**config.mk**
```make
export PLATFORM = ihp-sg13g2
export DESIGN_NAME = filt_intp_mac_flat
export DESIGN_NICKNAME = d
export VERILOG_FILES = /design/src/rtl/filt_intp_pkg.sv /design/src/rtl/filt_intp_mac_if.sv /design/src/rtl/filt_intp_ctrl.sv /design/src/rtl/filt_intp_mac.sv /design/src/flat_wrapper.sv
export SDC_FILE = /design/constraint.sdc
export NUM_CORES = 1
export LEC_CHECK = 0
export ABC_AREA = 1
export BUFFER_PORTS_ARGS = -buffer_cell sg13g2_buf_2
export CELL_PAD_IN_SITES_DETAIL_PLACEMENT = 0
export CELL_PAD_IN_SITES_GLOBAL_PLACEMENT = 2
export CORE_MARGIN = 25
export CORE_UTILIZATION = 39
export CTS_CLUSTER_DIAMETER = 80
export DETAILED_ROUTE_END_ITERATION = 10
export GPL_TIMING_DRIVEN = 0
export PLACE_DENSITY_LB_ADDON = 0.15
export SYNTH_ARGS = -nofsm -noshare
export SYNTH_HDL_FRONTEND = slang
export SYNTH_SLANG_ARGS = --single-unit
```
**constraint.sdc**
```tcl
create_clock -name i_clk -period 4.45 [get_ports i_clk]
set_input_delay 0.89 -clock i_clk [delete_from_list [all_inputs] [get_ports i_clk]]
set_output_delay 0.89 -clock i_clk [all_outputs]
set_load 0.005 [all_outputs]
```
**src/rtl/filt_intp_pkg.sv**
```systemverilog
// Shared constants, coefficient table and FSM encoding for the polyphase interpolating FIR.
// The coefficient table is generated; regenerate rather than hand-edit.
package filt_intp_pkg;

    localparam int gp_data_width   = 8;
    localparam int gp_coeff_width  = 12;
    localparam int gp_intp_factor  = 4;
    localparam int gp_phase_length = 4;

    localparam int gp_num_coeff    = gp_intp_factor * gp_phase_length;
    localparam int gp_prod_width   = gp_data_width + gp_coeff_width;
    localparam int gp_oup_width    = gp_prod_width + $clog2(gp_phase_length);
    localparam int gp_acc_width    = gp_oup_width;
    localparam int gp_p_cnt_width  = $clog2(gp_intp_factor);
    localparam int gp_k_cnt_width  = $clog2(gp_phase_length);
    localparam int gp_idx_width    = $clog2(gp_num_coeff);

    typedef logic signed [gp_coeff_width-1:0] coeff_t;

    localparam coeff_t gp_coeff [gp_num_coeff] = '{
        12'sd1,  12'sd2,  12'sd3,  12'sd4,
        12'sd5,  12'sd6,  12'sd7,  12'sd8,
        12'sd9,  12'sd10, 12'sd11, 12'sd12,
        12'sd13, 12'sd14, 12'sd15, 12'sd16
    };

    typedef enum logic {
        ST_IDLE = 1'b0,
        ST_RUN  = 1'b1
    } state_t;

    // Tap k of branch p uses coefficient k*L + p.
    function automatic logic [gp_idx_width-1:0] coeff_index(
        input logic [gp_k_cnt_width-1:0] k,
        input logic [gp_p_cnt_width-1:0] p
    );
        return gp_idx_width'(int'(k) * gp_intp_factor + int'(p));
    endfunction

endpackage

```
**src/rtl/filt_intp_mac_if.sv**
```systemverilog
// Sample-in / sample-out bundle of the interpolating FIR.
// master drives samples in, slave is the filter.
interface filt_intp_mac_if;
    import filt_intp_pkg::*;

    logic signed [gp_data_width-1:0] i_data;
    logic                            i_valid;
    logic                            o_ready;
    logic signed [gp_oup_width-1:0]  o_data;
    logic                            o_valid;

    modport master (
        output i_data, i_valid,
        input  o_ready, o_data, o_valid
    );

    modport slave (
        input  i_data, i_valid,
        output o_ready, o_data, o_valid
    );

endinterface

```
**src/rtl/filt_intp_ctrl.sv**
```systemverilog
// Sequencer: walks tap k inside branch p, one MAC per enabled cycle.
//   state   | meaning
//   ST_IDLE | waiting for a sample, o_ready high
//   ST_RUN  | computing branches p=0..L-1, P taps each, o_ready low
module filt_intp_ctrl
    import filt_intp_pkg::*;
(
    input  logic                      i_clk,
    input  logic                      i_rst_an,
    input  logic                      i_ena,
    input  logic                      i_valid,
    output logic                      o_ready,
    output logic                      o_accept,
    output logic                      o_run,
    output logic                      o_last_tap,
    output logic [gp_idx_width-1:0]   o_coeff_idx,
    output logic [gp_k_cnt_width-1:0] o_tap_idx
);

    state_t                    state_q, state_d;
    logic [gp_p_cnt_width-1:0] p_q, p_d;
    logic [gp_k_cnt_width-1:0] k_q, k_d;

    always_ff @(posedge i_clk or negedge i_rst_an) begin
        if (!i_rst_an) begin
            state_q <= ST_IDLE;
            p_q     <= '0;
            k_q     <= '0;
        end else if (i_ena) begin
            state_q <= state_d;
            p_q     <= p_d;
            k_q     <= k_d;
        end
    end

    always_comb begin
        state_d    = state_q;
        p_d        = p_q;
        k_d        = k_q;
        o_ready    = 1'b0;
        o_accept   = 1'b0;
        o_run      = 1'b0;
        o_last_tap = 1'b0;
        case (state_q)
            ST_IDLE: begin
                o_ready = 1'b1;
                if (i_valid) begin
                    o_accept = 1'b1;
                    state_d  = ST_RUN;
                    p_d      = '0;
                    k_d      = '0;
                end
            end
            ST_RUN: begin
                o_run = 1'b1;
                if (k_q == gp_k_cnt_width'(gp_phase_length - 1)) begin
                    o_last_tap = 1'b1;
                    k_d        = '0;
                    if (p_q == gp_p_cnt_width'(gp_intp_factor - 1)) begin
                        p_d     = '0;
                        state_d = ST_IDLE;
                    end else begin
                        p_d = p_q + gp_p_cnt_width'(1);
                    end
                end else begin
                    k_d = k_q + gp_k_cnt_width'(1);
                end
            end
            default: state_d = ST_IDLE;
        endcase
    end

    assign o_coeff_idx = coeff_index(k_q, p_q);
    assign o_tap_idx   = k_q;

endmodule

```
**src/rtl/filt_intp_mac.sv**
```systemverilog
// Polyphase interpolating FIR on one shared MAC: each accepted sample yields L outputs.
// Holds the delay line, accumulator and registered output; sequencing lives in filt_intp_ctrl.
module filt_intp_mac
    import filt_intp_pkg::*;
(
    input  logic           i_clk,
    input  logic           i_rst_an,
    input  logic           i_ena,
    filt_intp_mac_if.slave bus
);

    logic                      accept, run, last_tap;
    logic [gp_idx_width-1:0]   coeff_idx;
    logic [gp_k_cnt_width-1:0] tap_idx;

    logic signed [gp_data_width-1:0] dl_q [gp_phase_length];
    logic signed [gp_data_width-1:0] dl_d [gp_phase_length];
    logic signed [gp_acc_width-1:0]  acc_q, acc_d;
    logic signed [gp_oup_width-1:0]  data_q, data_d;
    logic                            valid_q, valid_d;
    logic signed [gp_prod_width-1:0] prod;
    logic signed [gp_acc_width-1:0]  mac_sum;

    filt_intp_ctrl u_ctrl (
        .i_clk       (i_clk),
        .i_rst_an    (i_rst_an),
        .i_ena       (i_ena),
        .i_valid     (bus.i_valid),
        .o_ready     (bus.o_ready),
        .o_accept    (accept),
        .o_run       (run),
        .o_last_tap  (last_tap),
        .o_coeff_idx (coeff_idx),
        .o_tap_idx   (tap_idx)
    );

    // Operands widened first so the signed product is formed at full width.
    assign prod    = gp_prod_width'(dl_q[tap_idx]) * gp_prod_width'(gp_coeff[coeff_idx]);
    assign mac_sum = acc_q + gp_acc_width'(prod);

    always_comb begin
        dl_d    = dl_q;
        acc_d   = acc_q;
        data_d  = data_q;
        valid_d = 1'b0;
        if (accept) begin
            dl_d[0] = bus.i_data;
            for (int i = 1; i < gp_phase_length; i++) begin
                dl_d[i] = dl_q[i-1];
            end
        end
        if (run) begin
            if (last_tap) begin
                data_d  = mac_sum;
                valid_d = 1'b1;
                acc_d   = '0;
            end else begin
                acc_d = mac_sum;
            end
        end
    end

    always_ff @(posedge i_clk or negedge i_rst_an) begin
        if (!i_rst_an) begin
            dl_q    <= '{default: '0};
            acc_q   <= '0;
            data_q  <= '0;
            valid_q <= 1'b0;
        end else if (i_ena) begin
            dl_q    <= dl_d;
            acc_q   <= acc_d;
            data_q  <= data_d;
            valid_q <= valid_d;
        end
    end

    assign bus.o_data  = data_q;
    assign bus.o_valid = valid_q;

endmodule

```
**src/flat_wrapper.sv**
```systemverilog
// flat-port wrapper written by rule: the top's interface ports become plain ports
module filt_intp_mac_flat import filt_intp_pkg::*;
  (i_clk, i_rst_an, i_ena, bus_i_data, bus_i_valid, bus_o_ready, bus_o_data, bus_o_valid);
  filt_intp_mac_if bus_i ();
  input  logic i_clk;
  input  logic i_rst_an;
  input  logic i_ena;
  input wire logic [$bits(bus_i.i_data)-1:0] bus_i_data;
  input wire logic [$bits(bus_i.i_valid)-1:0] bus_i_valid;
  output wire logic [$bits(bus_i.o_ready)-1:0] bus_o_ready;
  output wire logic [$bits(bus_i.o_data)-1:0] bus_o_data;
  output wire logic [$bits(bus_i.o_valid)-1:0] bus_o_valid;
  assign bus_i.i_data = bus_i_data;
  assign bus_i.i_valid = bus_i_valid;
  assign bus_o_ready = bus_i.o_ready;
  assign bus_o_data = bus_i.o_data;
  assign bus_o_valid = bus_i.o_valid;
  filt_intp_mac u_core (.i_clk(i_clk), .i_rst_an(i_rst_an), .i_ena(i_ena), .bus(bus_i));
endmodule
```
**ihp-sg13g2_excerpts/config.mk**
```make
# Excerpt of ihp-sg13g2/config.mk
# The design's config.mk overrides what is set with ?=.
export DONT_USE_CELLS += \
sg13g2_lgcp_1 \
sg13g2_sighold \
sg13g2_slgcp_1 \
sg13g2_dfrbp_2
export MIN_ROUTING_LAYER    ?= Metal2
export MAX_ROUTING_LAYER    ?= Metal5
```
**ihp-sg13g2_excerpts/tech.lef**
```lef
# Excerpt of ihp-sg13g2/lef/sg13g2_tech.lef
LAYER Metal2
  TYPE ROUTING ;
  DIRECTION VERTICAL ;
  PITCH 0.48 ;
  WIDTH 0.20 ;
END Metal2
LAYER Metal3
  TYPE ROUTING ;
  DIRECTION HORIZONTAL ;
  PITCH 0.42 ;
  WIDTH 0.20 ;
END Metal3
LAYER Metal4
  TYPE ROUTING ;
  DIRECTION VERTICAL ;
  PITCH 0.48 ;
  WIDTH 0.20 ;
END Metal4
LAYER Metal5
  TYPE ROUTING ;
  DIRECTION HORIZONTAL ;
  PITCH 0.42 ;
  WIDTH 0.20 ;
END Metal5
# Excerpt of ihp-sg13g2/lef/sg13g2_stdcell.lef
SITE CoreSite
  CLASS CORE ;
  SIZE 0.48 BY 3.78 ;
END CoreSite
```
**ihp-sg13g2_excerpts/setRC.tcl**
```tcl
# Excerpt of ihp-sg13g2/setRC.tcl
# kohm/um and pF/um, for estimates until the routed wires are extracted.
set_layer_rc -layer Metal2 -resistance 2.53519E-03 -capacitance 1.69121E-04
set_layer_rc -layer Metal3 -resistance 1.54329E-03 -capacitance 1.82832E-04
set_layer_rc -layer Metal4 -resistance 6.31424E-04 -capacitance 1.66454E-04
set_layer_rc -layer Metal5 -resistance 6.84051E-04 -capacitance 8.57431E-05
set_wire_rc -signal -resistance 2.07259E-03 -capacitance 1.73072E-04
set_wire_rc -clock -resistance 2.48603E-03 -capacitance 1.44812E-04
```
**ihp-sg13g2_excerpts/cells.lib**
```liberty
/* Excerpt of the cell library that the flow read, with its values unchanged. It holds, for a
   selection of cell families, the type with the most total area after synthesis. Some cells of the
   worst setup path after layout are included. Some of that path's arcs have their delay table, with
   only the index points near the path's slews and loads. Other cells, attributes and tables are
   omitted. */
/* ihp-sg13g2/lib/sg13g2_stdcell_typ_1p20V_25C.lib */
library (sg13g2_stdcell_typ_1p20V_25C) {
  delay_model : table_lookup;
  capacitive_load_unit (1,pf);
  leakage_power_unit : "1pW";
  time_unit : "1ns";
  voltage_unit : "1V";
  input_threshold_pct_fall : 50;
  input_threshold_pct_rise : 50;
  nom_temperature : 25;
  nom_voltage : 1.2;
  output_threshold_pct_fall : 50;
  output_threshold_pct_rise : 50;
  slew_lower_threshold_pct_fall : 20;
  slew_lower_threshold_pct_rise : 20;
  slew_upper_threshold_pct_fall : 80;
  slew_upper_threshold_pct_rise : 80;
  operating_conditions (sg13g2_stdcell_typ_1p20V_25C) {
    process : 1;
    temperature : 25;
    voltage : 1.2;
  }
  lu_table_template (TIMING_DELAY_7x7ds1) {
    variable_1 : input_net_transition;
    variable_2 : total_output_net_capacitance;
  }
  cell (sg13g2_buf_8) {
    area : 23.5872;
    pin (X) {
      direction : "output";
      function : "A";
      max_capacitance : 2.4;
      timing () {
        related_pin : "A";
        timing_sense : positive_unate;
        timing_type : combinational;
        cell_rise (TIMING_DELAY_7x7ds1) {
          index_1 ("0.0186, 0.0966");
          index_2 ("0.001, 0.1872, 0.312");
          values ( \
            "0.0558704, 0.128711, 0.172578", \
            "0.0936785, 0.167695, 0.211413" \
          );
        }
      }
    }
    pin (A) {
      direction : "input";
      capacitance : 0.00856578;
    }
  }
  cell (sg13g2_dfrbpq_1) {
    area : 48.9888;
    cell_leakage_power : 510.516;
    pin (Q) {
      direction : "output";
      function : "IQ";
      max_capacitance : 0.3;
    }
    pin (CLK) {
      direction : "input";
      capacitance : 0.00276968;
    }
    pin (D) {
      direction : "input";
      capacitance : 0.00141962;
    }
    pin (RESET_B) {
      direction : "input";
      capacitance : 0.00508666;
    }
    ff (IQ,IQN) {
      clear : "RESET_B'";
      clocked_on : "CLK";
      next_state : "D";
    }
  }
  cell (sg13g2_inv_1) {
    area : 5.4432;
    cell_leakage_power : 63.0032;
    pin (Y) {
      direction : "output";
      function : "!(A)";
      max_capacitance : 0.3;
    }
    pin (A) {
      direction : "input";
      capacitance : 0.00286745;
    }
  }
  cell (sg13g2_nand2_1) {
    area : 7.2576;
    cell_leakage_power : 81.2456;
    pin (Y) {
      direction : "output";
      function : "!(A*B)";
      max_capacitance : 0.3;
    }
    pin (A) {
      direction : "input";
      capacitance : 0.00288593;
    }
    pin (B) {
      direction : "input";
      capacitance : 0.00297812;
    }
  }
  cell (sg13g2_nand2b_2) {
    area : 14.5152;
    pin (Y) {
      direction : "output";
      function : "!(!A_N*B)";
      max_capacitance : 0.6;
      timing () {
        related_pin : "B";
        timing_sense : negative_unate;
        timing_type : combinational;
        cell_fall (TIMING_DELAY_7x7ds1) {
          index_1 ("0.0186, 0.0966");
          index_2 ("0.001, 0.0468, 0.078");
          values ( \
            "0.0274965, 0.129096, 0.195818", \
            "0.0485484, 0.170376, 0.237851" \
          );
        }
      }
    }
    pin (A_N) {
      direction : "input";
      capacitance : 0.00219968;
    }
    pin (B) {
      direction : "input";
      capacitance : 0.00561566;
    }
  }
  cell (sg13g2_nor2_1) {
    area : 7.2576;
    cell_leakage_power : 82.9235;
    pin (Y) {
      direction : "output";
      function : "!(A+B)";
      max_capacitance : 0.3;
    }
    pin (A) {
      direction : "input";
      capacitance : 0.00304068;
    }
    pin (B) {
      direction : "input";
      capacitance : 0.00291906;
    }
  }
  cell (sg13g2_nor2_2) {
    area : 10.8864;
    pin (Y) {
      direction : "output";
      function : "!(A+B)";
      max_capacitance : 0.3;
      timing () {
        related_pin : "A";
        timing_sense : negative_unate;
        timing_type : combinational;
        cell_rise (TIMING_DELAY_7x7ds1) {
          index_1 ("0.0966, 0.174");
          index_2 ("0.0234, 0.039, 0.0648, 0.108");
          values ( \
            "0.136898, 0.183051, 0.258155, 0.383367", \
            "0.16073, 0.209575, 0.286174, 0.411712" \
          );
        }
      }
    }
    pin (A) {
      direction : "input";
      capacitance : 0.00580332;
    }
    pin (B) {
      direction : "input";
      capacitance : 0.00560432;
    }
  }
  cell (sg13g2_xnor2_1) {
    area : 14.5152;
    cell_leakage_power : 194.767;
    pin (Y) {
      direction : "output";
      function : "!(A^B)";
      max_capacitance : 0.3;
      timing () {
        related_pin : "B";
        timing_sense : non_unate;
        timing_type : combinational;
        cell_rise (TIMING_DELAY_7x7ds1) {
          index_1 ("0.0186, 0.0966, 0.174");
          index_2 ("0.001, 0.0234");
          values ( \
            "0.04714, 0.18021", \
            "0.0754391, 0.216223", \
            "0.0931871, 0.250497" \
          );
        }
      }
    }
    pin (A) {
      direction : "input";
      capacitance : 0.00562179;
    }
    pin (B) {
      direction : "input";
      capacitance : 0.00508831;
    }
  }
}
```
* The excerpt's cells in the synthesized netlist
Cells by type:
- dfrbpq_1 | count 82, area 4017.1 um2
- nand2_1 | count 162, area 1175.7 um2
- xnor2_1 | count 47, area 682.2 um2
- nor2_1 | count 83, area 602.4 um2
- inv_1 | count 95, area 517.1 um2
- nor2_2 | count 8, area 87.1 um2
- buf_8 | count 3, area 70.8 um2
- nand2b_2 | count 3, area 43.5 um2
- other types (22) | count 325, area 3459.9 um2
- all cells | count 808, area 10655.8 um2

* Cell delays on the worst setup path of the routed design
Loads are pin plus wire capacitance. Wire resistance can move a delay away from a plain table lookup.
Start of the path: kind reg-to-reg, launch clock arrival 0.3013 ns
Arcs:
- dfrbpq_1 | arc CLK -> Q, edges rise -> rise, wire delay to the input 0.0000 ns, slew at the input 0.0289 ns, fanout 3, load capacitance 0.0206 pF, cell delay 0.2182 ns
- buf_8 | arc A -> X, edges rise -> rise, wire delay to the input 0.0001 ns, slew at the input 0.0907 ns, fanout 3, load capacitance 0.0201 pF, cell delay 0.0983 ns
- buf_1 | arc A -> X, edges rise -> rise, wire delay to the input 0.0002 ns, slew at the input 0.0265 ns, fanout 8, load capacitance 0.0426 pF, cell delay 0.1721 ns
- nand2_2 | arc A -> Y, edges rise -> fall, wire delay to the input 0.0002 ns, slew at the input 0.1783 ns, fanout 4, load capacitance 0.0301 pF, cell delay 0.1534 ns
- nor2_2 | arc A -> Y, edges fall -> rise, wire delay to the input 0.0005 ns, slew at the input 0.1266 ns, fanout 8, load capacitance 0.0541 pF, cell delay 0.2372 ns
- nor2_2 | arc A -> Y, edges rise -> fall, wire delay to the input 0.0008 ns, slew at the input 0.2371 ns, fanout 4, load capacitance 0.0227 pF, cell delay 0.1340 ns
- nand2_1 | arc B -> Y, edges fall -> rise, wire delay to the input 0.0003 ns, slew at the input 0.0906 ns, fanout 3, load capacitance 0.0135 pF, cell delay 0.0947 ns
- xnor2_1 | arc A -> Y, edges rise -> rise, wire delay to the input 0.0001 ns, slew at the input 0.1000 ns, fanout 2, load capacitance 0.0085 pF, cell delay 0.1288 ns
- nand2_1 | arc A -> Y, edges rise -> fall, wire delay to the input 0.0001 ns, slew at the input 0.1061 ns, fanout 1, load capacitance 0.0056 pF, cell delay 0.0783 ns
- xnor2_1 | arc B -> Y, edges fall -> rise, wire delay to the input 0.0000 ns, slew at the input 0.0570 ns, fanout 3, load capacitance 0.0169 pF, cell delay 0.1582 ns
- xor2_1 | arc A -> X, edges rise -> rise, wire delay to the input 0.0002 ns, slew at the input 0.1676 ns, fanout 3, load capacitance 0.0106 pF, cell delay 0.1883 ns
- nor2_1 | arc B -> Y, edges rise -> fall, wire delay to the input 0.0001 ns, slew at the input 0.1207 ns, fanout 1, load capacitance 0.0066 pF, cell delay 0.0678 ns
- (+14 left out)
- nand2_1 | arc A -> Y, edges rise -> fall, wire delay to the input 0.0002 ns, slew at the input 0.0488 ns, fanout 1, load capacitance 0.0072 pF, cell delay 0.0671 ns
- nand2_2 | arc A -> Y, edges fall -> rise, wire delay to the input 0.0001 ns, slew at the input 0.0558 ns, fanout 2, load capacitance 0.0149 pF, cell delay 0.0528 ns
- nand2b_2 | arc B -> Y, edges rise -> fall, wire delay to the input 0.0002 ns, slew at the input 0.0518 ns, fanout 1, load capacitance 0.0067 pF, cell delay 0.0501 ns
- nand2_2 | arc A -> Y, edges fall -> rise, wire delay to the input 0.0001 ns, slew at the input 0.0377 ns, fanout 2, load capacitance 0.0086 pF, cell delay 0.0368 ns
- nand3_1 | arc A -> Y, edges rise -> fall, wire delay to the input 0.0001 ns, slew at the input 0.0355 ns, fanout 2, load capacitance 0.0100 pF, cell delay 0.1049 ns
- nand2_2 | arc A -> Y, edges fall -> rise, wire delay to the input 0.0001 ns, slew at the input 0.1061 ns, fanout 2, load capacitance 0.0084 pF, cell delay 0.0551 ns
- nand3_1 | arc A -> Y, edges rise -> fall, wire delay to the input 0.0001 ns, slew at the input 0.0426 ns, fanout 2, load capacitance 0.0106 pF, cell delay 0.1116 ns
- nand2_2 | arc A -> Y, edges fall -> rise, wire delay to the input 0.0001 ns, slew at the input 0.1190 ns, fanout 2, load capacitance 0.0073 pF, cell delay 0.0549 ns
- nand3_1 | arc A -> Y, edges rise -> fall, wire delay to the input 0.0001 ns, slew at the input 0.0428 ns, fanout 2, load capacitance 0.0088 pF, cell delay 0.1008 ns
- nand3_1 | arc A -> Y, edges fall -> rise, wire delay to the input 0.0001 ns, slew at the input 0.1055 ns, fanout 2, load capacitance 0.0074 pF, cell delay 0.0750 ns
- nand3_1 | arc B -> Y, edges rise -> fall, wire delay to the input 0.0001 ns, slew at the input 0.0577 ns, fanout 1, load capacitance 0.0061 pF, cell delay 0.0981 ns
- nand2_1 | arc A -> Y, edges fall -> rise, wire delay to the input 0.0001 ns, slew at the input 0.0882 ns, fanout 1, load capacitance 0.0030 pF, cell delay 0.0487 ns
End of the path: arrival 4.0312 ns, required time 4.6340 ns, slack 0.6028 ns

==> flow_metrics.py <==
metrics = {
    "timing": {
        "setup_tns_ps": 0,
        "tightest_slew_ps": 450.6,
        "finClkSkew_ps": 4.274,
        "finalHoldViolCount": 0,
        "setup_viol": 0,
        "fin_hold_ws_ps": 294.3,
        "final_max_slew_viol_count": 0,
        "slew_headroom_pct": 82.03,
        "fin_crit_ps": 3847,
        "rsz0062_at_grt": "false",
        "post-route-period-util_pct": 86.45,
        "drv_fanout": 1,
        "fmax_mhz": 259.9,
    },
    "placed_design": {
        "port_buffers": 35,
        "gp_congestion": 0.4754,
        "dp_hpwl_um": 17110,
    },
    "clocking": {
        "cts_hold_buf": 0,
        "clk_latency_ps": 300,
        "cts_tree": "done",
        "root_buffer": "buf_8",
        "ctsResizeCount": 0,
        "clock_sinks": 82,
        "cts_setup_buffers": 0,
        "htree_levels": 4,
        "ctsLongestPathBuffers": 2,
        "clkTransAtPathRegs_ps": 30,
        "cts_made_buffers": 17,
    },
    "worst_setup_path": {
        "reg2reg_depth": 37,
        "arrival_ps": 4030,
        "reg2reg_from": "u_core.u_ctrl.o_tap_idx[1]",
        "end_kind": "flop",
        "required_ps": 4630,
        "path_max_fanout": 8,
        "worstReg2RegEnd": "u_core.bus.o_data[21]",
        "cp_num_buf_inv": 3,
        "crit_path_top_delay_cell": "nor2_2",
        "r2r_setup_slack_ps": 600,
        "max_stage_delay_ps": 240,
        "crit_top_cell": "nand2_2",
        "crit_family": "simple AND/OR/NAND/NOR gates",
        "worstSetupStartpointType": "flop",
        "criticalPathCategory": "reg -> reg",
    },
    "synthesis": {
        "synth_compound_area_share_pct": 9.721,
        "synthCells": 808,
        "synth.mux.area_fraction_pct": 4.597,
        "syn_nets": 820,
        "yosysSeqAreaShare_pct": 37.70,
        "yosysWarningCount": 1,
        "synthSimpleGateAreaFrac_pct": 31.28,
        "synth_area_leaders": "dfrbpq_1 38%, nand2_1 11%, xnor2_1 6.4%",
        "synth_xor_area_share_pct": 8.854,
        "synth_top_area_share_pct": 37.70,
        "synth_comb_area_leader": "simple AND/OR/NAND/NOR gates",
        "syn_area_per_cell_um2": 13.19,
        "yosysTopAreaCell": "dfrbpq_1",
        "ys_ff_latch": 82,
        "synth_area_um2": 10660,
        "synth_cell_types": 30,
    },
    "route": {
        "ant_nets": 0,
        "drtIter0Drc": 141,
        "vias_per_cell": 5.745,
        "wirelength_um": 21160,
        "wl_metal3_um": 10330,
        "drc_errors": 0,
        "firstDrtPassIters": 4,
        "via_count": 5199,
        "dr_wl_metal4_um": 326,
        "wl_metal2_um": 10500,
        "wl_per_cell_um": 23.38,
    },
    "floorplanning": {
        "initial_core_util_pct": 39.82,
        "io_pins": 36,
        "placementRows": 43,
        "dieHeight_um": 215.3,
        "die_area_um2": 46350,
        "tapCellCount": 0,
        "core-area_um2": 26760,
        "die_w_um": 215.3,
    },
    "global_routing": {
        "grt_max_degree": 17,
        "grt_antenna_before_repair": 0,
        "grt.total_usage_pct": 6.390,
        "grt_pass1_wl_um": 33800,
        "grt_pass1_vias": 5425,
        "grt-ovfl-total": 0,
    },
    "outcome": {
        "violations": "fanout limit",
        "outcome": "finished with violations",
    },
    "finish": {
        "nNetsFinal": 905,
        "drive_gt1_share_pct": 12.27,
        "multi_input_area_um2": 5802,
        "n_antenna_cell": 0,
        "area_growth_syn_to_layout_pct": 12.84,
        "fillCellCount": 1679,
        "ff_latch_area_um2": 4017,
    },
    "hold_path": {
        "whs_path_depth": 2,
        "hold_end": "u_core.dl_q[5]",
        "hold_class": "reg -> reg",
        "hold_start": "u_core.dl_q[5]",
    },
    "flow_run": {
        "max_cap_violations": 0,
    },
}
## how the worst max path moves through the flow
stage / start / endpoint / slack (ps) / cells after the start
3_3_place_gp: u_core.u_ctrl.o_tap_idx[1] / u_core.bus.o_data[21] / 780 / 34
6_report: u_core.u_ctrl.o_tap_idx[1] / u_core.bus.o_data[21] / 600 / 37
3_5_place_dp: u_core.u_ctrl.o_tap_idx[1] / u_core.bus.o_data[21] / 550 / 35
5_1_grt: u_core.u_ctrl.o_tap_idx[1] / u_core.acc_q[21] / 60 / 39
2_1_floorplan: u_core.u_ctrl.o_tap_idx[0] / u_core.bus.o_data[19] / 1240 / 32
4_1_cts: u_core.u_ctrl.o_tap_idx[1] / u_core.bus.o_data[21] / 530 / 35
## cell usage after synthesis, drive strengths merged
master and number:
nor4 1, mux2 27, xnor2 47, nand3 58, and2 8, nand3b 5, dfrbpq 82, a21o 1
nand2 194, a22oi 5, buf 21, nand2b 25, o21ai 56, a21oi 49, nor2b 16, xor2 18
nor3 6, nor2 91, inv 98
## layer usage
layer   vias to the layer above  GRT usage (%)  part of all wire, %
Metal1                     2810              -                    -
Metal2                     2349          14.38                   50
Metal3                       40          11.45                   49
Metal4                        0              0                  1.5
Metal5                        -              0                    0
## placed cells by master, fill, tap and decap left out, types with 22 or more instances in the layout
master and n:
nand2_1 162, inv_1 109, nor2_1 83, dfrbpq_1 82, nand3_1 58, o21ai_1 56, xnor2_1 47, a21oi_1 46
buf_1 43, buf_2 38, nand2_2 32, mux2_1 27, nand2b_1 22
## flip-flops by register name (all words and copies together) (netlist names)
signal,count
u_core.acc_q,22
u_core.bus.o_data,22
u_core.bus.o_valid,1
u_core.dl_q,32
u_core.u_ctrl.o_tap_idx,2
u_core.u_ctrl.p_q,2
u_core.u_ctrl.state_q,1
## worst min-delay path, delay by kind of cell, from the launching register on
family | cells | cell delay (ps)
flip-flops | 1 | 180
AO/OA/AOI/OAI | 1 | 40
AND/OR/NAND/NOR | 1 | 40
## through the flow
stage	instance area [um2]	util [%]	instances	setup WS (ps)
floorplan	10660	-	808	1242
global placement	10970	41.01	843	782.4
detailed placement	11200	41.85	874	550.6
CTS	12020	44.93	905	531.4
global route	12020	44.93	905	56.78
finish	12020	44.93	905	602.8
## layout make-up
| type | instances | share of cell area, % |
|---|---|---|
| Multi-Input combinational cell | 607 | 48.26 |
| Sequential cell | 82 | 33.41 |
| Clock buffer | 17 | 6.232 |
| Inverter | 98 | 4.542 |
| Timing Repair Buffer | 66 | 4.512 |
| Buffer | 21 | 2.414 |
| Clock inverter | 14 | 0.6338 |
## cells by family after synthesis
family          after synthesis
simple gates                404
mux                          27
xor+xnor                     65
compound gates              111
buf+inv                     119
flops                        82
Power is not shown: default switching activity piles up to over one toggle a cycle in this logic, so the estimate is an artifact.
